This run uses the IHP SG13G2 PDK with a modified .lib file. The gates' delay, capacitance and power values were changed, so the results differ from those of the original IHP SG13G2. The other PDK files (.lef, .gds, wire RC) are unchanged.

===== src/rtl/object_slot_scheduler.sv =====
// Object slot scheduler: periodically spawns objects into the lowest free slot
// and retires them when they are sliced or leave the screen.
module object_slot_scheduler #(
  parameter int N_SLOTS      = 4,
  parameter int SPAWN_PERIOD = 60,
  parameter int X_MIN        = 64
) (
  input  logic               clk,
  input  logic               rst,
  input  logic               game_en,
  input  logic               frame_tick,
  input  logic [N_SLOTS-1:0] oob_flag,
  input  logic [N_SLOTS-1:0] cut_flag,
  input  logic               spawn_ready,
  output logic [N_SLOTS-1:0] slot_active,
  output logic               spawn_valid,
  output logic [1:0]         spawn_slot,
  output logic [9:0]         spawn_x,
  output logic               miss_pulse,
  output logic [2:0]         free_count
);

  localparam int CNT_W = (SPAWN_PERIOD > 1) ? $clog2(SPAWN_PERIOD) : 1;

  typedef enum logic [1:0] {IDLE, WAIT, SEARCH, SPAWN} state_t;

  state_t             state, state_next;
  logic [CNT_W-1:0]   frame_cnt, frame_cnt_next;
  logic [9:0]         lfsr;
  logic [1:0]         spawn_slot_next;
  logic [9:0]         spawn_x_next;
  logic               accept;
  logic               free_found;
  logic [1:0]         free_idx;
  logic [2:0]         active_cnt;
  logic [N_SLOTS-1:0] arm;
  logic [N_SLOTS-1:0] set_mask;
  logic [N_SLOTS-1:0] release_mask;
  logic [N_SLOTS-1:0] miss_mask;

  assign spawn_valid = (state == SPAWN);

  // Lowest-index inactive slot wins: scan from the top so the last hit is the lowest.
  always_comb begin
    free_found = 1'b0;
    free_idx   = 2'd0;
    for (int i = N_SLOTS - 1; i >= 0; i--) begin
      if (!slot_active[i]) begin
        free_found = 1'b1;
        free_idx   = 2'(i);
      end
    end
  end

  always_comb begin
    active_cnt = 3'd0;
    for (int i = 0; i < N_SLOTS; i++) begin
      active_cnt = active_cnt + 3'(slot_active[i]);
    end
  end

  always_comb begin
    state_next      = state;
    frame_cnt_next  = frame_cnt;
    spawn_slot_next = spawn_slot;
    spawn_x_next    = spawn_x;
    accept          = 1'b0;
    case (state)
      IDLE: begin
        state_next     = WAIT;
        frame_cnt_next = '0;
      end
      WAIT: begin
        if (frame_tick) begin
          if (frame_cnt == CNT_W'(SPAWN_PERIOD - 1)) begin
            frame_cnt_next = '0;
            state_next     = SEARCH;
          end else begin
            frame_cnt_next = frame_cnt + 1'b1;
          end
        end
      end
      SEARCH: begin
        if (free_found) begin
          spawn_slot_next = free_idx;
          spawn_x_next    = 10'(X_MIN) + {1'b0, lfsr[8:0]};
          state_next      = SPAWN;
        end else begin
          state_next = WAIT;
        end
      end
      SPAWN: begin
        if (spawn_ready) begin
          accept     = 1'b1;
          state_next = WAIT;
        end
      end
      default: state_next = IDLE;
    endcase
    // Disabling the game overrides everything, including an in-flight handshake.
    if (!game_en) begin
      state_next = IDLE;
      accept     = 1'b0;
    end
  end

  always_ff @(posedge clk or posedge rst) begin
    if (rst) begin
      state      <= IDLE;
      frame_cnt  <= '0;
      spawn_slot <= 2'd0;
      spawn_x    <= 10'd0;
      lfsr       <= 10'h2A5;
      miss_pulse <= 1'b0;
      free_count <= 3'(N_SLOTS);
    end else begin
      state      <= state_next;
      frame_cnt  <= frame_cnt_next;
      spawn_slot <= spawn_slot_next;
      spawn_x    <= spawn_x_next;
      lfsr       <= {lfsr[8:0], lfsr[9] ^ lfsr[6]};
      miss_pulse <= |miss_mask;
      free_count <= 3'(N_SLOTS) - active_cnt;
    end
  end

  generate
    for (genvar gi = 0; gi < N_SLOTS; gi++) begin : g_slot
      assign set_mask[gi]     = accept && (spawn_slot == 2'(gi));
      assign release_mask[gi] = slot_active[gi] && (cut_flag[gi] || (oob_flag[gi] && arm[gi]));
      assign miss_mask[gi]    = slot_active[gi] && oob_flag[gi] && arm[gi] && !cut_flag[gi];

      // The arm bit keeps a stale out-of-bound flag from killing a freshly spawned object.
      always_ff @(posedge clk or posedge rst) begin
        if (rst) begin
          slot_active[gi] <= 1'b0;
          arm[gi]         <= 1'b0;
        end else begin
          if (set_mask[gi]) begin
            slot_active[gi] <= 1'b1;
            arm[gi]         <= 1'b0;
          end else begin
            if (release_mask[gi]) begin
              slot_active[gi] <= 1'b0;
            end
            if (frame_tick && slot_active[gi]) begin
              arm[gi] <= 1'b1;
            end
          end
        end
      end
    end
  endgenerate

endmodule

===== config.mk =====
export PLATFORM = ihp-sg13g2
export DESIGN_NAME = object_slot_scheduler
export DESIGN_NICKNAME = d
export VERILOG_FILES = /design/src/rtl/object_slot_scheduler.sv
export SDC_FILE = /design/constraint.sdc
export NUM_CORES = 1
export LEC_CHECK = 0
export ABC_AREA = 1
export BUFFER_PORTS_ARGS = -buffer_cell sg13g2_buf_2
export CORE_ASPECT_RATIO = 1.4
export CORE_MARGIN = 18
export CORE_UTILIZATION = 59
export CTS_CLUSTER_SIZE = 7
export DETAILED_ROUTE_END_ITERATION = 10
export HOLD_SLACK_MARGIN = 0.15
export LIB_FILES = /design/modified/sg13g2_stdcell_typ_1p20V_25C.lib
export PLACE_DENSITY = 0.86
export SLEW_MARGIN = 15
export SYNTH_ARGS = -nofsm -noshare
export SYNTH_HDL_FRONTEND = slang
export SYNTH_SLANG_ARGS = --single-unit

===== constraint.sdc =====
create_clock -name clk -period 1.2 [get_ports clk]
set_input_delay 0.24 -clock clk [delete_from_list [all_inputs] [get_ports clk]]
set_output_delay 0.24 -clock clk [all_outputs]
set_load 0.02 [all_outputs]

===== ihp-sg13g2_excerpts/config.mk =====
# Some lines of ihp-sg13g2/config.mk
# A value set with ?= is a default, which the design's own settings replace.
export DONT_USE_CELLS += \
sg13g2_lgcp_1 \
sg13g2_sighold \
sg13g2_slgcp_1 \
sg13g2_dfrbp_2
export CORE_MARGIN ?= 17.5
export PLACE_DENSITY ?= 0.65
export MIN_ROUTING_LAYER    ?= Metal2
export MAX_ROUTING_LAYER    ?= Metal5

===== ihp-sg13g2_excerpts/tech.lef =====
# Some lines of ihp-sg13g2/lef/sg13g2_tech.lef
LAYER Metal2
  TYPE ROUTING ;
  DIRECTION VERTICAL ;
  PITCH 0.48 ;
  WIDTH 0.20 ;
END Metal2
LAYER Metal3
  TYPE ROUTING ;
  DIRECTION HORIZONTAL ;
  PITCH 0.42 ;
  WIDTH 0.20 ;
END Metal3
LAYER Metal4
  TYPE ROUTING ;
  DIRECTION VERTICAL ;
  PITCH 0.48 ;
  WIDTH 0.20 ;
END Metal4
LAYER Metal5
  TYPE ROUTING ;
  DIRECTION HORIZONTAL ;
  PITCH 0.42 ;
  WIDTH 0.20 ;
END Metal5
# Some lines of ihp-sg13g2/lef/sg13g2_stdcell.lef
SITE CoreSite
  CLASS CORE ;
  SIZE 0.48 BY 3.78 ;
END CoreSite

===== ihp-sg13g2_excerpts/setRC.tcl =====
# Some lines of ihp-sg13g2/setRC.tcl
# Resistance in kohm and capacitance in pF, per um of wire. Final timing uses extracted values instead.
set_layer_rc -layer Metal2 -resistance 2.53519E-03 -capacitance 1.69121E-04
set_layer_rc -layer Metal3 -resistance 1.54329E-03 -capacitance 1.82832E-04
set_layer_rc -layer Metal4 -resistance 6.31424E-04 -capacitance 1.66454E-04
set_layer_rc -layer Metal5 -resistance 6.84051E-04 -capacitance 8.57431E-05
set_wire_rc -signal -resistance 2.07259E-03 -capacitance 1.73072E-04
set_wire_rc -clock -resistance 2.48603E-03 -capacitance 1.44812E-04

===== ihp-sg13g2_excerpts/modified/cells.lib =====
/* modified .lib: these are not the original PDK's values */
/* Excerpt of the modified library that the flow read. It holds, for a selection of cell families,
   the type with the most instances after synthesis of run 1. It also covers part of the worst setup
   path after layout of run 1. Delay tables are given for some arcs of that path, cut to the rows
   and columns near its slews and loads. Of an arc's conditions, only those that set its delay on
   the path are kept. The other tables are samples, cut to their first index points. Other cells,
   attributes and tables are omitted. */
/* /design/modified/sg13g2_stdcell_typ_1p20V_25C.lib (modified) */
library (sg13g2_stdcell_typ_1p20V_25C) {
  delay_model : table_lookup;
  capacitive_load_unit (1,pf);
  leakage_power_unit : "1pW";
  time_unit : "1ns";
  voltage_unit : "1V";
  nom_voltage : 1.2;
  power_lut_template (POWER_7x7ds1) {
    variable_1 : input_transition_time;
    variable_2 : total_output_net_capacitance;
  }
  lu_table_template (TIMING_DELAY_7x7ds1) {
    variable_1 : input_net_transition;
    variable_2 : total_output_net_capacitance;
  }
  power_lut_template (passive_POWER_7x1ds1) {
    variable_1 : input_transition_time;
  }
  cell (sg13g2_a21oi_1) {
    area : 9.072;
    cell_leakage_power : 165.992;
    pin (Y) {
      direction : "output";
      function : "!((A1*A2)+B1)";
      timing () {
        related_pin : "A1";
        timing_sense : negative_unate;
        timing_type : combinational;
        cell_rise (TIMING_DELAY_7x7ds1) {
          index_1 ("0.0186, 0.0966, 0.174");
          index_2 ("0.001, 0.0234, 0.039");
          values ( \
            "0.0314298, 0.119731, 0.180053", \
            "0.048674, 0.141479, 0.202085", \
            "0.0581135, 0.159763, 0.22114" \
          );
        }
      }
    }
    pin (A1) {
      direction : "input";
      capacitance : 0.00394824;
    }
    pin (A2) {
      direction : "input";
      capacitance : 0.00399483;
    }
    pin (B1) {
      direction : "input";
      capacitance : 0.00377056;
    }
  }
  cell (sg13g2_buf_1) {
    area : 7.2576;
    pin (X) {
      direction : "output";
      function : "A";
      timing () {
        related_pin : "A";
        timing_sense : positive_unate;
        timing_type : combinational;
        cell_rise (TIMING_DELAY_7x7ds1) {
          index_1 ("0.0186, 0.0966, 0.174, 0.3294, 0.6408");
          index_2 ("0.001, 0.0234, 0.039, 0.0648");
          values ( \
            "0.0293235, 0.0680358, 0.0937457, 0.136183", \
            "0.0489548, 0.0880445, 0.113796, 0.156167", \
            "0.0612349, 0.10076, 0.126462, 0.168905", \
            "0.0784157, 0.119595, 0.14525, 0.1875", \
            "0.101513, 0.146915, 0.172349, 0.214546" \
          );
        }
      }
    }
    pin (A) {
      direction : "input";
      capacitance : 0.00323665;
    }
  }
  cell (sg13g2_buf_8) {
    area : 23.5872;
    cell_leakage_power : 775.813;
    pin (X) {
      direction : "output";
      function : "A";
    }
    pin (A) {
      direction : "input";
      capacitance : 0.0122491;
    }
  }
  cell (sg13g2_dfrbpq_1) {
    area : 48.9888;
    cell_leakage_power : 607.514;
    pin (Q) {
      direction : "output";
      function : "IQ";
      timing () {
        related_pin : "CLK";
        timing_sense : non_unate;
        timing_type : rising_edge;
        cell_rise (TIMING_DELAY_7x7ds1) {
          index_1 ("0.0186, 0.0966");
          index_2 ("0.0234, 0.039, 0.0648");
          values ( \
            "0.163951, 0.196005, 0.249189", \
            "0.192179, 0.224319, 0.277238" \
          );
        }
      }
    }
    pin (CLK) {
      direction : "input";
      capacitance : 0.00296356;
      internal_power () {
        rise_power (passive_POWER_7x1ds1) {
          index_1 ("0.0186, 0.0966, 0.174");
          values ( \
            "0.00850604, 0.00820859, 0.00822891" \
          );
        }
      }
    }
    pin (D) {
      direction : "input";
      capacitance : 0.00151899;
    }
    pin (RESET_B) {
      direction : "input";
      capacitance : 0.00544273;
    }
    ff (IQ,IQN) {
      clear : "RESET_B'";
      clocked_on : "CLK";
      next_state : "D";
    }
  }
  cell (sg13g2_inv_1) {
    area : 5.4432;
    cell_leakage_power : 74.3438;
    pin (Y) {
      direction : "output";
      function : "!(A)";
      timing () {
        related_pin : "A";
        timing_sense : negative_unate;
        timing_type : combinational;
        cell_rise (TIMING_DELAY_7x7ds1) {
          index_1 ("0.0186, 0.0966, 0.174");
          index_2 ("0.001, 0.0234");
          values ( \
            "0.013984, 0.0577299", \
            "0.0270867, 0.0866177", \
            "0.0336323, 0.1095" \
          );
        }
      }
      internal_power () {
        related_pin : "A";
        rise_power (POWER_7x7ds1) {
          index_1 ("0.0186, 0.0966");
          index_2 ("0.001, 0.0234");
          values ( \
            "0.00124506, 0.00160107", \
            "0.00124469, 0.0014029" \
          );
        }
      }
    }
    pin (A) {
      direction : "input";
      capacitance : 0.00407178;
    }
  }
  cell (sg13g2_mux2_1) {
    area : 18.144;
    cell_leakage_power : 246.339;
    pin (X) {
      direction : "output";
      function : "(!S*A0)+(S*A1)";
      timing () {
        related_pin : "A0";
        timing_sense : positive_unate;
        timing_type : combinational;
        cell_rise (TIMING_DELAY_7x7ds1) {
          index_1 ("0.0186, 0.0966");
          index_2 ("0.001, 0.0234, 0.039");
          values ( \
            "0.0730967, 0.138437, 0.179507", \
            "0.105955, 0.171603, 0.212762" \
          );
        }
      }
    }
    pin (A0) {
      direction : "input";
      capacitance : 0.00347569;
    }
    pin (A1) {
      direction : "input";
      capacitance : 0.00360576;
    }
    pin (S) {
      direction : "input";
      capacitance : 0.00631289;
    }
  }
  cell (sg13g2_nand2_1) {
    area : 7.2576;
    cell_leakage_power : 60.1217;
    pin (Y) {
      direction : "output";
      function : "!(A*B)";
      timing () {
        related_pin : "A";
        timing_sense : negative_unate;
        timing_type : combinational;
        cell_fall (TIMING_DELAY_7x7ds1) {
          index_1 ("0.0186, 0.0966, 0.174");
          index_2 ("0.001, 0.0234");
          values ( \
            "0.0229135, 0.0943479", \
            "0.0402277, 0.125855", \
            "0.0499873, 0.15291" \
          );
        }
      }
      internal_power () {
        related_pin : "B";
        rise_power (POWER_7x7ds1) {
          index_1 ("0.0186, 0.0966");
          index_2 ("0.001, 0.0234, 0.039");
          values ( \
            "0.0012468, 0.0013411, 0.00132532", \
            "0.00114929, 0.00125409, 0.00125741" \
          );
        }
      }
    }
    pin (A) {
      direction : "input";
      capacitance : 0.00357855;
    }
    pin (B) {
      direction : "input";
      capacitance : 0.00369287;
    }
  }
  cell (sg13g2_nand2_2) {
    area : 10.8864;
    pin (Y) {
      direction : "output";
      function : "!(A*B)";
      timing () {
        related_pin : "B";
        timing_sense : negative_unate;
        timing_type : combinational;
        cell_fall (TIMING_DELAY_7x7ds1) {
          index_1 ("0.0966, 0.174");
          index_2 ("0.001, 0.0468");
          values ( \
            "0.0435902, 0.129316", \
            "0.053752, 0.153294" \
          );
        }
      }
    }
    pin (A) {
      direction : "input";
      capacitance : 0.00693361;
    }
    pin (B) {
      direction : "input";
      capacitance : 0.00708428;
    }
  }
  cell (sg13g2_nor2b_1) {
    area : 9.072;
    cell_leakage_power : 100.299;
    pin (Y) {
      direction : "output";
      function : "!(A+!B_N)";
      timing () {
        related_pin : "A";
        timing_sense : negative_unate;
        timing_type : combinational;
        cell_rise (TIMING_DELAY_7x7ds1) {
          index_1 ("0.0186, 0.0966");
          index_2 ("0.001, 0.0234");
          values ( \
            "0.0286108, 0.136151", \
            "0.0471858, 0.164722" \
          );
        }
      }
    }
    pin (A) {
      direction : "input";
      capacitance : 0.0040344;
    }
    pin (B_N) {
      direction : "input";
      capacitance : 0.00312698;
    }
  }
  cell (sg13g2_o21ai_1) {
    area : 9.072;
    cell_leakage_power : 130.439;
    pin (Y) {
      direction : "output";
      function : "!((A1+A2)*B1)";
      timing () {
        related_pin : "A1";
        timing_sense : negative_unate;
        timing_type : combinational;
        cell_rise (TIMING_DELAY_7x7ds1) {
          index_1 ("0.0186, 0.0966, 0.174");
          index_2 ("0.0234, 0.039, 0.0648");
          values ( \
            "0.152066, 0.225069, 0.345452", \
            "0.174102, 0.247297, 0.36785", \
            "0.19296, 0.266423, 0.387119" \
          );
        }
      }
      timing () {
        related_pin : "B1";
        timing_sense : negative_unate;
        timing_type : combinational;
        when : "(!A1 * A2)";
        cell_rise (TIMING_DELAY_7x7ds1) {
          index_1 ("0.0186, 0.0966");
          index_2 ("0.001, 0.0234, 0.039");
          values ( \
            "0.0178237, 0.0706268, 0.106183", \
            "0.0339946, 0.100134, 0.136463" \
          );
        }
      }
    }
    pin (A1) {
      direction : "input";
      capacitance : 0.00441673;
    }
    pin (A2) {
      direction : "input";
      capacitance : 0.00437619;
    }
    pin (B1) {
      direction : "input";
      capacitance : 0.00420462;
    }
  }
  cell (sg13g2_or2_1) {
    area : 9.072;
    cell_leakage_power : 153.959;
    pin (X) {
      direction : "output";
      function : "(A+B)";
      timing () {
        related_pin : "A";
        timing_sense : positive_unate;
        timing_type : combinational;
        cell_rise (TIMING_DELAY_7x7ds1) {
          index_1 ("0.0186, 0.0966, 0.174");
          index_2 ("0.001, 0.0234, 0.039");
          values ( \
            "0.0484754, 0.105213, 0.142566", \
            "0.0804361, 0.137624, 0.175022", \
            "0.101047, 0.158983, 0.196346" \
          );
        }
      }
    }
    pin (A) {
      direction : "input";
      capacitance : 0.00254281;
    }
    pin (B) {
      direction : "input";
      capacitance : 0.00236603;
    }
  }
  cell (sg13g2_xor2_1) {
    area : 14.5152;
    cell_leakage_power : 166.335;
    pin (X) {
      direction : "output";
      function : "(A^B)";
      timing () {
        related_pin : "A";
        timing_sense : non_unate;
        timing_type : combinational;
        cell_rise (TIMING_DELAY_7x7ds1) {
          index_1 ("0.0186, 0.0966");
          index_2 ("0.001, 0.0234");
          values ( \
            "0.035823, 0.116307", \
            "0.0532772, 0.136498" \
          );
        }
      }
    }
    pin (A) {
      direction : "input";
      capacitance : 0.00626234;
    }
    pin (B) {
      direction : "input";
      capacitance : 0.00559781;
    }
  }
}

# results with the modified .lib
After elaboration in Yosys (flattened, before gate mapping)
Index checks and enable logic that the tools add are counted.
{"block": "word_totals", "register_bits": 42, "in_bits": 13, "out_inout_bits": 21, "wordCells": 120}
{"block": "op_classes", "addsub": 6, "eq_ne": 11, "n_mux": 36, "bitwise_logic": 1, "n_reduce_logical": 51}
{"operator": "1-bit logical AND", "n": 28}
{"operator": "1-bit two-way mux", "n": 23}
{"operator": "2-bit two-way mux", "n": 9}
{"operator": "2-bit nonzero test", "n": 9}
{"operator": "6-bit two-way mux", "n": 2}
{"operator": "6-bit one-hot mux with 2 select lines", "n": 1}
{"operator": "7-bit by 9-bit adder with 10-bit output (first input constant)", "n": 1}
{"operator": "3-bit != test (second input constant)", "n": 3}
{"operator": "2-bit equality test (second input constant)", "n": 4}
{"operator": "2-bit one-hot mux with 4 select lines", "n": 1}
{"operator": "6-bit by 1-bit adder with 6-bit output (second input constant)", "n": 1}
{"operator": "6-bit equality test (second input constant)", "n": 1}
{"operator": "2-bit by 1-bit equality test with 1-bit output (second input constant)", "n": 2}
{"operator": "1-bit zero test", "n": 4}
{"operator": "2-bit zero test", "n": 2}
{"operator": "1-bit logical OR", "n": 4}
{"operator": "2-bit AND reduction", "n": 2}
{"operator": "4-bit OR reduction", "n": 1}
{"operator": "2-bit by 1-bit adder with 3-bit output", "n": 1}
{"operator": "3-bit by 1-bit adder with 3-bit output", "n": 1}
{"operator": "3-bit AND reduction", "n": 1}
{"operator": "3-bit subtractor (first input constant)", "n": 1}
{"operator": "1-bit by 1-bit adder with 2-bit output", "n": 1}
{"operator": "2-bit != test (second input constant)", "n": 1}
{"operator": "1-bit bitwise XOR", "n": 1}

Logic depth before layout (Yosys ltp)
Gate-level depths: netlist of run 1.
{"block": "logic_depth", "depth_word": 7, "depth_mapped": 8, "ltp_nobuf": 8}

Least setup slack after synthesis of run 1
No wires, ideal clock.
{"block": "synth_timing", "path_type": "register to register", "startpoint": "reg slot_active[0]", "endpoint": "reg spawn_x[3]", "setup_ps": 90, "arrival_ps": 605, "required_ps": 1110, "setup_slack_ps": 505, "stages_incl_launch_ff": 5, "path_buffers": 1, "synth_period_minus_slack_ps": 695, "path_cell_list": "dfrbpq_1 nand2_2 o21ai_1 buf_4 mux2_1"}
{"block": "synth_via", "elab_chain_len": 2}
{"item": "start: declaration", "line": "15", "source": "output logic [N_SLOTS-1:0] slot_active,"}
{"item": "start signal: indexed assignment", "line": "136", "source": "slot_active[gi] <= 1'b0;"}
{"item": "start signal: indexed assignment", "line": "140", "source": "slot_active[gi] <= 1'b1;"}
{"item": "start signal: indexed assignment", "line": "144", "source": "slot_active[gi] <= 1'b0;"}
{"item": "1-bit two-way mux", "line": "48", "source": "if (!slot_active[i]) begin"}
{"item": "2-bit AND reduction (no line)"}
{"item": "end signal: assignment", "line": "120", "source": "spawn_x <= spawn_x_next;"}
{"item": "end: declaration", "line": "18", "source": "output logic [9:0] spawn_x,"}
No other way between the ends.
A chain may end at the register's enable or synchronous reset.

Worst setup path after layout of run 1
{"block": "layout_timing", "startpoint": "reg slot_active[0]", "endpoint": "reg spawn_x[2]"}
Same word-level chain as after synthesis.

Use of the excerpt's cells after synthesis of run 1
{"cell_type": "dfrbpq_1", "n": 42, "total_area_um2": 2057.5}
{"cell_type": "inv_1", "n": 34, "total_area_um2": 185.1}
{"cell_type": "nand2_1", "n": 30, "total_area_um2": 217.7}
{"cell_type": "a21oi_1", "n": 14, "total_area_um2": 127.0}
{"cell_type": "o21ai_1", "n": 14, "total_area_um2": 127.0}
{"cell_type": "nor2b_1", "n": 6, "total_area_um2": 54.4}
{"cell_type": "nand2_2", "n": 4, "total_area_um2": 43.5}
{"cell_type": "xor2_1", "n": 3, "total_area_um2": 43.5}
{"cell_type": "buf_8", "n": 1, "total_area_um2": 23.6}
{"cell_type": "mux2_1", "n": 1, "total_area_um2": 18.1}
{"cell_type": "or2_1", "n": 1, "total_area_um2": 9.1}
{"cell_type": "other types (13)", "n": 36, "total_area_um2": 355.5}
{"cell_type": "all cells", "n": 186, "total_area_um2": 3262.2}

Slew, load and delay along the final worst setup path of run 1
With extracted wires. A load is pins plus wire; the timer also models wire resistance, so a delay can differ from the table's value at that load.
{"block": "layout_path_start", "path_type": "register to register", "launch_clock_arrival_ns": 0.1317}
{"cell_type": "dfrbpq_1", "arc": "CLK->Q", "edges": "rise->rise", "input_wire_delay_ns": 0.0000, "input_transition_ns": 0.0249, "load_pF": 0.0468, "arc_delay_ns": 0.2140, "t_out_ns": 0.3457}
{"cell_type": "nand2_2", "arc": "B->Y", "edges": "rise->fall", "input_wire_delay_ns": 0.0008, "input_transition_ns": 0.1439, "load_pF": 0.0116, "arc_delay_ns": 0.0715, "t_out_ns": 0.4180}
{"cell_type": "o21ai_1", "arc": "A1->Y", "edges": "fall->rise", "input_wire_delay_ns": 0.0001, "input_transition_ns": 0.0473, "load_pF": 0.0363, "arc_delay_ns": 0.2204, "t_out_ns": 0.6385}
{"cell_type": "buf_1", "arc": "A->X", "edges": "rise->rise", "input_wire_delay_ns": 0.0006, "input_transition_ns": 0.2574, "load_pF": 0.0354, "arc_delay_ns": 0.1305, "t_out_ns": 0.7696}
{"cell_type": "buf_1", "arc": "A->X", "edges": "rise->rise", "input_wire_delay_ns": 0.0002, "input_transition_ns": 0.0888, "load_pF": 0.0288, "arc_delay_ns": 0.0948, "t_out_ns": 0.8646}
{"cell_type": "nand2_1", "arc": "A->Y", "edges": "rise->fall", "input_wire_delay_ns": 0.0002, "input_transition_ns": 0.0728, "load_pF": 0.0056, "arc_delay_ns": 0.0514, "t_out_ns": 0.9163}
{"cell_type": "o21ai_1", "arc": "B1->Y", "edges": "fall->rise", "input_wire_delay_ns": 0.0000, "input_transition_ns": 0.0388, "load_pF": 0.0027, "arc_delay_ns": 0.0264, "t_out_ns": 0.9427}
{"block": "layout_path_end", "arrival_ns": 0.9427, "required_ns": 1.2427, "setup_slack_ns": 0.3000}

# results with the modified .lib
==> reports/summary.txt, run 1 <==
Number of routed nets with antenna violations - 0
R2r setup slk - 0.30 ns
Dominant cells by area after synthesis - dfrbpq_1, nand2_1, inv_1
Worst skew pair latency - 0.13 ns
Achievable frequency - 1111 MHz
Max incr delay on CP - 0.22 ns
NumNets Final - 252
Net Count, Synth - 199
Startpoint types - flop
Resize count post-CTS - 0
CP max FO - 8
CP max-delay cell - o21ai_1
Filler cell count - 271
CTS buffer count - 9
DR vias - 1,312
WL final - 5066 um
Vias in the first global route - 1,347
Final count of hold timing violations - 0
Sequential-to-total area share from yosys stat - 0.6307
Synth Warn # - 1
Tapcells - 0
Die width - 98.85 um
Final setup viols - 0
CP Class - flop to flop
Cell count after synthesis - 186
Dominant cell type by area after synthesis - dfrbpq_1
Register bit total from synthesis - 42
I/O Buffers - 33
Status - finished, final reports clean
Pins over their fanout limit - 0
Die ar. - 12,260 sq um
Core ar. - 5425 sq um
Share of cells above drive strength 1 - 0.2099
# DRC - 0
GRT Residual Overflow - 0
Global-route wire length before repair - 8280 um
CTS tree - done
Cell variety after synth - 24
Routability Congestion - 0.4730
Least-Margin Pin Slew - 0.2574 ns
Syn avg cell area - 17.54 sq um
Period utilisation layout - 0.7500
Leak - 157.8 nW
Diodes inserted - 0
Post-DP HPWL - 4023 um
Post-synth top flop - dfrbpq_1
Root Driver - buf_4
Setup TNS - 0 ns
Critical Path AT - 0.94 ns
Final setup skew - 0.002038 ns
Routed WL per cell - 20.85 um
Total track usage - 0.06487
Share of the synthesized area in the top cell type - 0.6307
Worst EP required - 1.24 ns
H-Tree Depth - 3
Syn Std Cell Area - 3262 sq um
Sequence of cells on the critical path - nand2_2, o21ai_1, buf_1, buf_1, nand2_1, o21ai_1
VDD IR max - 9.353 mV
Worst hold path type - flop to flop
Power per cell area - 830.5 nW/um^2
Pin count of the biggest net entering global routing - 9
Min Tclk post-route - 0.9000 ns
Final max-slew violation count - 0
Crit path capture type - flop
Die height - 124.0 um
Layout area overhead - 15.80%
Pre-Repair DR Iteration Count - 4
Clk buf depth - 2
Post-DP Area - 3603 sq um
Max-cap violations - 0
Starting density of the core - 0.6013
Rows - 23
Relative slew slack - 0.8973
Boundary Pins - 34
Drt initial violations - 113
Vias per inst - 5.399
Final hold slack - 0.1514 ns
CTS Sinks - 42
Initial antenna violation count - 0
Unrepaired setup endpoints after global routing - no
Finished layout cell area - 3778 sq um
Worst-path clk slew - 0.03 ns
CTS Hold Buffers Added - 0
Post-CTS setup-driven buffer insertion count - 0
## kinds of logic (layout without fill, tap and decap cells)
group | count (synthesis) | after routing | synth area share
AOI/OAI and AO/OA | 32 | 32 | 0.09286
xor gates and xnor gates | 5 | 5 | 0.02225
DFF | 42 | 42 | 0.6307
buffers and inverters | 38 | 95 | 0.07286
and+or+nand+nor | 68 | 68 | 0.1758
muxes | 1 | 1 | 0.005562
## stage by stage
step	setup WS [ns]	utilization	cells	power [mW]
6_report	0.3000	0.6963	243	3.137
4_1_cts	0.2989	0.6963	243	3.178
3_5_place_dp	0.3135	0.6642	228	2.479
2_1_floorplan	0.3042	-	186	2.212
5_1_grt	0.2199	0.6963	243	3.311
3_3_place_gp	0.3527	0.6642	228	2.454
## layout by cell type, fill, tap and decap left out
cell | Yosys | final
a21o_1 | 1 | 1
buf_4 | 1 | 9
or2_1 | 1 | 1
xnor2_1 | 2 | 2
a22oi_1 | 2 | 2
nor3_1 | 3 | 3
nor2b_1 | 6 | 6
nor2_1 | 4 | 4
buf_1 | 0 | 17
nand3_1 | 14 | 14
nor3_2 | 1 | 1
mux2_1 | 1 | 1
nand2_2 | 4 | 4
inv_1 | 34 | 34
dfrbpq_1 | 42 | 42
nand4_1 | 1 | 1
nand2b_1 | 3 | 3
a21oi_1 | 14 | 14
nor2_2 | 1 | 1
o21ai_1 | 14 | 14
nand2_1 | 30 | 30
xor2_1 | 3 | 3
a21oi_2 | 1 | 1
buf_2 | 0 | 33
inv_2 | 2 | 2
## synthesized netlist by cell type (2+ instances only)
| cell type | instances |
|---|---|
| dfrbpq_1 | 42 |
| inv_1 | 34 |
| nand2_1 | 30 |
| a21oi_1 | 14 |
| nand3_1 | 14 |
| o21ai_1 | 14 |
| nor2b_1 | 6 |
| nand2_2 | 4 |
| nor2_1 | 4 |
| nand2b_1 | 3 |
| nor3_1 | 3 |
| xor2_1 | 3 |
| a22oi_1 | 2 |
| inv_2 | 2 |
| xnor2_1 | 2 |
## power by group
| part | switching [mW] | internal (mW) |
|---|---|---|
| combinational | 0.371 | 0.220 |
| sequential | 0.132 | 1.73 |
| clock | 0.326 | 0.357 |
| total | 0.829 | 2.31 |
## routing by layer
| layer | up-vias | wire length [um] | track usage |
|---|---|---|---|
| Metal4 | 0 | 155 | 0.001560 |
| Metal3 | 22 | 1760 | 0.08180 |
| Metal2 | 556 | 3150 | 0.1876 |
| Metal5 | - | 0 | 0 |
| Metal1 | 734 | - | - |
## state kept, by name (all words and copies together), names as in the netlist
name,flops
miss_pulse,1
frame_cnt,6
arm,4
lfsr,10
spawn_x,10
slot_active,4
state,2
free_count,3
spawn_slot,2
## worst max-delay path, delay by kind of cell, from the launching register on
| kind | cells | cell delay, ns |
|---|---|---|
| compound gates | 2 | 0.25 |
| buf+inv | 2 | 0.22 |
| flops | 1 | 0.21 |
| simple gates | 2 | 0.12 |
## final cells by class
| type | instances | area (sq um) | share of cell area |
|---|---|---|---|
| repair buffers | 44 | 379.2 | 0.1004 |
| clock buffers | 15 | 174.2 | 0.04611 |
| inverters | 36 | 199.6 | 0.05283 |
| multi-input cells | 106 | 967.1 | 0.2560 |
| flip-flops and latches | 42 | 2058 | 0.5447 |
## worst paths after layout
| path | start | end | cells past startpoint |
|---|---|---|---|
| max reg2reg | slot_active[0] | spawn_x[2] | 6 |
| min | lfsr[3] | lfsr[4] | 0 |
| min in group asynchronous | rst | lfsr[5] | 2 |
| max in group asynchronous | rst | spawn_x[9] | 4 |
| min reg2reg | lfsr[3] | lfsr[4] | 0 |
| max | slot_active[0] | spawn_x[2] | 6 |
Note: power is estimated with default switching activity, not from simulation.
==> run 2, diff against run 1 <==
--- a/config.mk
+++ b/config.mk
@@ -9,12 +9,12 @@
 export BUFFER_PORTS_ARGS = -buffer_cell sg13g2_buf_2
 export CORE_ASPECT_RATIO = 1.4
 export CORE_MARGIN = 18
-export CORE_UTILIZATION = 59
+export CORE_UTILIZATION = 49
 export CTS_CLUSTER_SIZE = 7
 export DETAILED_ROUTE_END_ITERATION = 10
 export HOLD_SLACK_MARGIN = 0.15
 export LIB_FILES = /design/modified/sg13g2_stdcell_typ_1p20V_25C.lib
-export PLACE_DENSITY = 0.86
+export PLACE_DENSITY = 0.76
 export SLEW_MARGIN = 15
 export SYNTH_ARGS = -nofsm -noshare
 export SYNTH_HDL_FRONTEND = slang
==> constraint.sdc (replaced) <==
create_clock -name clk -period 0.8 [get_ports clk]
set_input_delay 0.16 -clock clk [delete_from_list [all_inputs] [get_ports clk]]
set_output_delay 0.16 -clock clk [all_outputs]
set_load 0.02 [all_outputs]
# results with the modified .lib
==> reports/summary.txt, run 2 (same netlist as run 1, synthesis figures left out) <==
Worst-path clk slew - 0.03 ns (about the same)
CTS buffer count - 9 (unchanged)
Final count of hold timing violations - 0 (unchanged)
Die width - 105.0 um (was 98.85 um)
# DRC - 0 (unchanged)
Most frequent cells in the layout - dfrbpq_1, buf_2, inv_1 (was dfrbpq_1, inv_1, buf_2)
Number of routed nets with antenna violations - 0 (unchanged)
GRT Residual Overflow - 0 (unchanged)
Final setup viols - 0 (unchanged)
Reg2Reg Launch Point - slot_active[0] (unchanged)
CP Buf/Inv Count - 3 (was 2)
Initial antenna violation count - 0 (unchanged)
Power per cell area - 1231 nW/um^2 (was 830.5 nW/um^2)
CP max-delay cell - dlygate4sd3_1 (was o21ai_1)
Post-DP HPWL - 3893 um (was 4023 um)
CP max FO - 4 (was 8)
Pin count of the biggest net entering global routing - 9 (unchanged)
R2R Path End - spawn_x[3] (was spawn_x[2])
Crit path capture type - flop (unchanged)
Final hold slack - 0.1624 ns (was 0.1514 ns)
Clock share of power - 0.222 (was 0.218)
Worst EP required - 0.85 ns (was 1.24 ns)
Startpoint types - input port (was flop)
Setup TNS - 0 ns (unchanged)
CTS tree - done (unchanged)
Critical path's top delay family - simple AND/OR/NAND/NOR gates (was compound AO/OA/AOI/OAI gates)
Total track usage - 0.05488 (was 0.06487)
Metal2 WL - 2990 um (was 3150 um)
CTS Sinks - 42 (unchanged)
R2r setup slk - 0.11 ns (was 0.30 ns)
Sequence of cells on the critical path - dlygate4sd3_1, buf_2, inv_1, nor3_2, nand3_1, nor2b_1 (was nand2_2, o21ai_1, buf_1, buf_1, nand2_1, o21ai_1)
Least-Margin Pin Slew - 0.1882 ns (was 0.2574 ns)
I/O Buffers - 33 (unchanged)
Logic pwr share - 0.190 (was 0.188)
Root Driver - buf_4 (unchanged)
Worst hold path type - flop to flop (unchanged)
Final setup skew - 0.004452 ns (was 0.002038 ns)
Hold_sp - lfsr[3] (unchanged)
Diodes inserted - 0 (unchanged)
Vias per inst - 5.243 (was 5.399)
CP Class - input port to flop (was flop to flop)
DR WL Metal4 - 47 um (was 155 um)
Tapcells - 0 (unchanged)
Rows - 25 (was 23)
Status - finished, final reports clean (unchanged)
Leak - 240.8 nW (was 157.8 nW)
Max-cap violations - 0 (unchanged)
Seq pwr share - 0.587 (was 0.594)
Int Pwr - 3.481 mW (was 2.308 mW)
Boundary Pins - 34 (unchanged)
H-Tree Depth - 3 (unchanged)
Share of cells above drive strength 1 - 0.2308 (was 0.2099)
Routed WL per cell - 20.49 um (was 20.85 um)
Post-layout util - 0.5936 (was 0.6963)
Resize count post-CTS - 0 (unchanged)
Post-route setup slack - 0.08681 ns (was 0.3000 ns)
Net Sw Frac - 0.2653 (was 0.2643)
Largest regs - lfsr (10), spawn_x (10), frame_cnt (6) (unchanged)
Final max-slew violation count - 0 (unchanged)
Vias in the first global route - 1,327 (was 1,347)
Routability Congestion - 0.4670 (was 0.4730)
Achievable frequency - 1402 MHz
Worst skew pair latency - 0.14 ns (was 0.13 ns)
Core ar. - 6486 sq um (was 5425 sq um)
Min Tclk post-route - 0.7132 ns
Critical Path AT - 0.76 ns (was 0.94 ns)
Global-route wire length before repair - 8114 um (was 8280 um)
Relative slew slack - 0.9250 (was 0.8973)
Layout area overhead - 18.02% (was 15.80%)
Starting density of the core - 0.5029 (was 0.6013)
Clk buf depth - 2 (unchanged)
Cells on worst reg2reg path - 4 (was 6)
Worst hold endpoint - lfsr[4] (unchanged)
Period utilisation layout - 0.8915
Pins over their fanout limit - 0 (unchanged)
DR vias - 1,295 (was 1,312)
Max incr delay on CP - 0.21 ns (was 0.22 ns)
Place WS - 0.1052 ns (was 0.3135 ns)
NumNets Final - 256 (was 252)
Most common cell after layout, fill and taps aside - dfrbpq_1 (unchanged)
Levels on crit path - 6 (unchanged)
Pre-Repair DR Iteration Count - 4 (unchanged)
Worst Hold Depth - 0 (unchanged)
Drt initial violations - 93 (was 113)
Metal3 wire len - 2023 um (was 1760 um)
VDD IR max - 11.56 mV (was 9.353 mV)
Filler cell count - 362 (was 271)
Die height - 132.5 um (was 124.0 um)
Unrepaired setup endpoints after global routing - no (unchanged)
Switching power - 1.257 mW (was 829.3 uW)
WL final - 5060 um (was 5066 um)
Die ar. - 13,910 sq um (was 12,260 sq um)
-- run 2: cell count changes in the layout (fill, tap and decap cells not counted) --
cell	before	now
buf_1	17	14
buf_8	0	1
inv_1	34	33
inv_2	2	3
buf_2	33	37
dlygate4sd3_1	0	2
-- run 2: worst max path at each step --
stage                               from         end  slack, ns
final                            game_en      arm[0]       0.09
after global routing             game_en      arm[0]       0.05
after CTS                 slot_active[0]  spawn_x[3]       0.10
after detailed placement  slot_active[0]  spawn_x[3]       0.11
after global placement          state[0]      arm[0]       0.12
after floorplan           slot_active[0]  spawn_x[3]       0.11
-- run 2: layer usage --
layer | share of wire | vias up | GRT usage
Metal1 | - | 737 | -
Metal2 | 0.59 | 544 | 0.1517
Metal3 | 0.40 | 14 | 0.07666
Metal4 | 0.0093 | 0 | 0
Metal5 | 0 | - | 0
-- run 2: layout make-up --
cell class	count	area (sq um)	share of cell area
inverters	36	201.4	0.05231
clock buffers	15	174.2	0.04524
repair buffers	48	450.0	0.1169
multi-input cells	106	967.1	0.2512
flip-flops and latches	42	2058	0.5344
-- run 2: power by group through the flow --
| stage | registers (mW) | clock network, mW | logic [mW] |
|---|---|---|---|
| after CTS | 2.79 | 1.07 | 0.922 |
| after detailed placement | 2.80 | 0 | 0.917 |
| after floorplan | 2.93 | 0 | 0.389 |
| final | 2.78 | 1.05 | 0.901 |
| after global routing | 2.82 | 1.15 | 1.00 |
| after global placement | 2.80 | 0 | 0.893 |
-- run 2: stage by stage --
| stage | total power, mW | cell area (sq um) | instances |
|---|---|---|---|
| finish | 4.738 | 3850 | 247 |
| floorplan | 3.317 | 3264 | 186 |
| global placement | 3.691 | 3643 | 230 |
| detailed placement | 3.714 | 3643 | 230 |
| CTS | 4.778 | 3834 | 246 |
| global route | 4.979 | 3850 | 247 |
-- run 2: what timing repair did --
| item | CTS | global route |
|---|---|---|
| hold endpoints to repair | 1 | 1 |
| setup buffers | 0 | 0 |
| hold buffers | 1 | 1 |
==> run 3, diff against run 2 <==
--- a/config.mk
+++ b/config.mk
@@ -5,16 +5,15 @@
 export SDC_FILE = /design/constraint.sdc
 export NUM_CORES = 1
 export LEC_CHECK = 0
-export ABC_AREA = 1
 export BUFFER_PORTS_ARGS = -buffer_cell sg13g2_buf_2
-export CORE_ASPECT_RATIO = 1.4
+export CORE_ASPECT_RATIO = 1.5
 export CORE_MARGIN = 18
-export CORE_UTILIZATION = 49
+export CORE_UTILIZATION = 50
 export CTS_CLUSTER_SIZE = 7
 export DETAILED_ROUTE_END_ITERATION = 10
 export HOLD_SLACK_MARGIN = 0.15
 export LIB_FILES = /design/modified/sg13g2_stdcell_typ_1p20V_25C.lib
-export PLACE_DENSITY = 0.76
+export PLACE_DENSITY = 0.77
 export SLEW_MARGIN = 15
 export SYNTH_ARGS = -nofsm -noshare
 export SYNTH_HDL_FRONTEND = slang
# results with the modified .lib
==> reports/summary.txt, run 3 <==
Vias per inst - 5.732 (was 5.243)
Final max-slew violation count - 0 (unchanged)
Pins over their fanout limit - 0 (unchanged)
NumNets Final - 255 (was 256)
Achievable frequency - 1350 MHz (was 1402 MHz)
Startpoint types - input port (unchanged)
Tapcells - 0 (unchanged)
Dominant cell type by area after synthesis - dfrbpq_1 (unchanged)
DR top layer - Metal4 (unchanged)
Final setup skew - 0.003264 ns (was 0.004452 ns)
Leak - 238.0 nW (was 240.8 nW)
H-Tree Depth - 3 (unchanged)
Min Tclk post-route - 0.7407 ns (was 0.7132 ns)
Most common cell in the netlist - dfrbpq_1 (unchanged)
Synth top cells by count - dfrbpq_1, nand2_1, inv_1 (was dfrbpq_1, inv_1, nand2_1)
Status - finished, final reports clean (unchanged)
Metal2 WL - 3231 um (was 2990 um)
CP Class - input port to flop (unchanged)
Total power - 3.916 mW (was 4.738 mW)
Most common cell after layout, fill and taps aside - dfrbpq_1 (unchanged)
Post-DP HPWL - 4344 um (was 3893 um)
Net Count, Synth - 195 (was 199)
Drt initial violations - 75 (was 93)
Synth Warn # - 1 (unchanged)
Relative slew slack - 0.9264 (was 0.9250)
Post-synth top flop - dfrbpq_1 (unchanged)
Root Driver - buf_4 (unchanged)
DR vias - 1,410 (was 1,295)
Initial antenna violation count - 0 (unchanged)
WL final - 5592 um (was 5060 um)
Cell count after synthesis - 182 (was 186)
Metal3 wire len - 2192 um (was 2023 um)
Diodes inserted - 0 (unchanged)
DR WL Metal4 - 168 um (was 47 um)
Share of the synthesized area in the top cell type - 0.6157 (was 0.6307)
Die width - 102.8 um (was 105.0 um)
Register bit total from synthesis - 42 (unchanged)
Worst-path clk slew - 0.03 ns (about the same)
Unrepaired setup endpoints after global routing - no (unchanged)
Period utilisation layout - 0.9259 (was 0.8915)
Critical Path AT - 0.79 ns (was 0.76 ns)
GRT Residual Overflow - 0 (unchanged)
Share of cells above drive strength 1 - 0.2073 (was 0.2308)
Syn Std Cell Area - 3342 sq um (was 3262 sq um)
Worst hold path type - flop to flop (unchanged)
Crit path capture type - flop (unchanged)
Least-Margin Pin Slew - 0.1847 ns (was 0.1882 ns)
Core ar. - 6510 sq um (was 6486 sq um)
Die height - 136.1 um (was 132.5 um)
Final count of hold timing violations - 0 (unchanged)
Clk buf depth - 2 (unchanged)
Power per cell area - 998.8 nW/um^2 (was 1231 nW/um^2)
VDD IR max - 9.169 mV (was 11.56 mV)
Boundary Pins - 34 (unchanged)
CTS buffer count - 9 (unchanged)
Routability Congestion - 0.4887 (was 0.4670)
Layout area overhead - 17.32% (was 18.02%)
# DRC - 0 (unchanged)
Routed WL per cell - 22.73 um (was 20.49 um)
I/O Buffers - 33 (unchanged)
CTS tree - done (unchanged)
Max-cap violations - 0 (unchanged)
Worst skew pair latency - 0.14 ns (about the same)
Syn avg cell area - 18.36 sq um (was 17.54 sq um)
Total track usage - 0.06066 (was 0.05488)
Vias in the first global route - 1,416 (was 1,327)
Setup TNS - 0 ns (unchanged)
Die ar. - 13,990 sq um (was 13,910 sq um)
Most frequent cells in the layout - dfrbpq_1, buf_2, nand2_1 (was dfrbpq_1, buf_2, inv_1)
Sequential-to-total area share from yosys stat - 0.6157 (was 0.6307)
Dominant cells by area after synthesis - dfrbpq_1, nand2_1, o21ai_1 (was dfrbpq_1, nand2_1, inv_1)
CP max FO - 4 (unchanged)
Global-route wire length before repair - 8805 um (was 8114 um)
Number of routed nets with antenna violations - 0 (unchanged)
Starting density of the core - 0.5134 (was 0.5029)
Pre-Repair DR Iteration Count - 4 (unchanged)
Largest regs - lfsr (10), spawn_x (10), frame_cnt (6) (unchanged)
Cell variety after synth - 26 (was 24)
Rows - 26 (was 25)
Final setup viols - 0 (unchanged)
CTS Sinks - 42 (unchanged)
Pin count of the biggest net entering global routing - 9 (unchanged)
Post-layout util - 0.6023 (was 0.5936)
Post-CTS setup-driven buffer insertion count - 0 (unchanged)
Worst EP required - 0.85 ns (about the same)
==> run 3: cell count changes after synthesis, moves of 3 or more <==
cell / before / now
inv_1: 34 / 21
a21oi_1: 14 / 7
nand3_1: 14 / 7
nor2_1: 4 / 11
nand2_1: 30 / 24
and2_1: 0 / 5
nand4_1: 1 / 6
nand2b_1: 3 / 7
nor2b_1: 6 / 2
a21o_1: 1 / 4
a22oi_1: 2 / 5
buf_2: 0 / 3
nand2_2: 4 / 1
xnor2_1: 2 / 5
==> run 3: layer usage <==
| layer | global-route usage | vias up |
|---|---|---|
| Metal3 | 0.08265 | 26 |
| Metal2 | 0.1731 | 621 |
| Metal5 | 0 | - |
| Metal4 | 0.001838 | 0 |
| Metal1 | - | 763 |
==> run 3: what timing repair did <==
item	CTS	global route
endpoints found under the hold margin	2	0
hold buffers	1	0
setup endpoints to repair	0	0
gates resized for setup	0	0
==> run 3: area by class of cell <==
cell class	instances	area, sq um
timing repair buffer	54	468.1
inverter	21	116.1
sequential	42	2058
fill	358	2589
multi-input combinational	114	1105
clock buffer	15	174.2
==> run 3: worst max-delay path, cell delays in order <==
cell and delay (ns):
dlygate4sd3_1 0.20, buf_2 0.05, nand4_1 0.15, nor2_1 0.14, nand2b_1 0.08
==> run 3: per-stage QoR <==
stage | instance area, sq um | hold WS, ns | std cells | setup WS (ns)
2_1_floorplan | 3344 | 0.1430 | 182 | 0.1122
3_3_place_gp | 3730 | 0.1544 | 230 | 0.1229
3_5_place_dp | 3730 | 0.1579 | 230 | 0.1084
4_1_cts | 3921 | 0.1590 | 246 | 0.06518
5_1_grt | 3921 | 0.1664 | 246 | 0.01816
6_report | 3921 | 0.1573 | 246 | 0.05927
==> run 3: logic make-up (layout without fill, tap and decap cells) <==
group           count (synthesis)  count (layout)  share of synthesized area
simple gates                   72              72                     0.1884
flops                          42              42                     0.6157
compound gates                 31              31                    0.09115
buf+inv                        26              90                    0.05375
xor+xnor                        8               8                    0.03475
mux                             3               3                    0.01629
==> run 3: path summary, 6_finish.rpt <==
check                      cells past startpoint             end           start  slack (ns)
setup / recovery                               5  slot_active[3]         game_en        0.06
hold / removal                                 0         lfsr[4]         lfsr[3]        0.16
setup reg to reg                               5      spawn_x[9]  slot_active[2]        0.10
hold reg to reg                                0         lfsr[4]         lfsr[3]        0.16
max in group asynchronous                      4         lfsr[8]             rst        0.39
min in group asynchronous                      2    frame_cnt[1]             rst        0.21
==> run 3: power breakdown <==
group / internal [mW] / switching, mW
clock network: 0.536 / 0.526
registers: 2.34 / 0.0859
logic: 0.170 / 0.259
total: 3.04 / 0.871
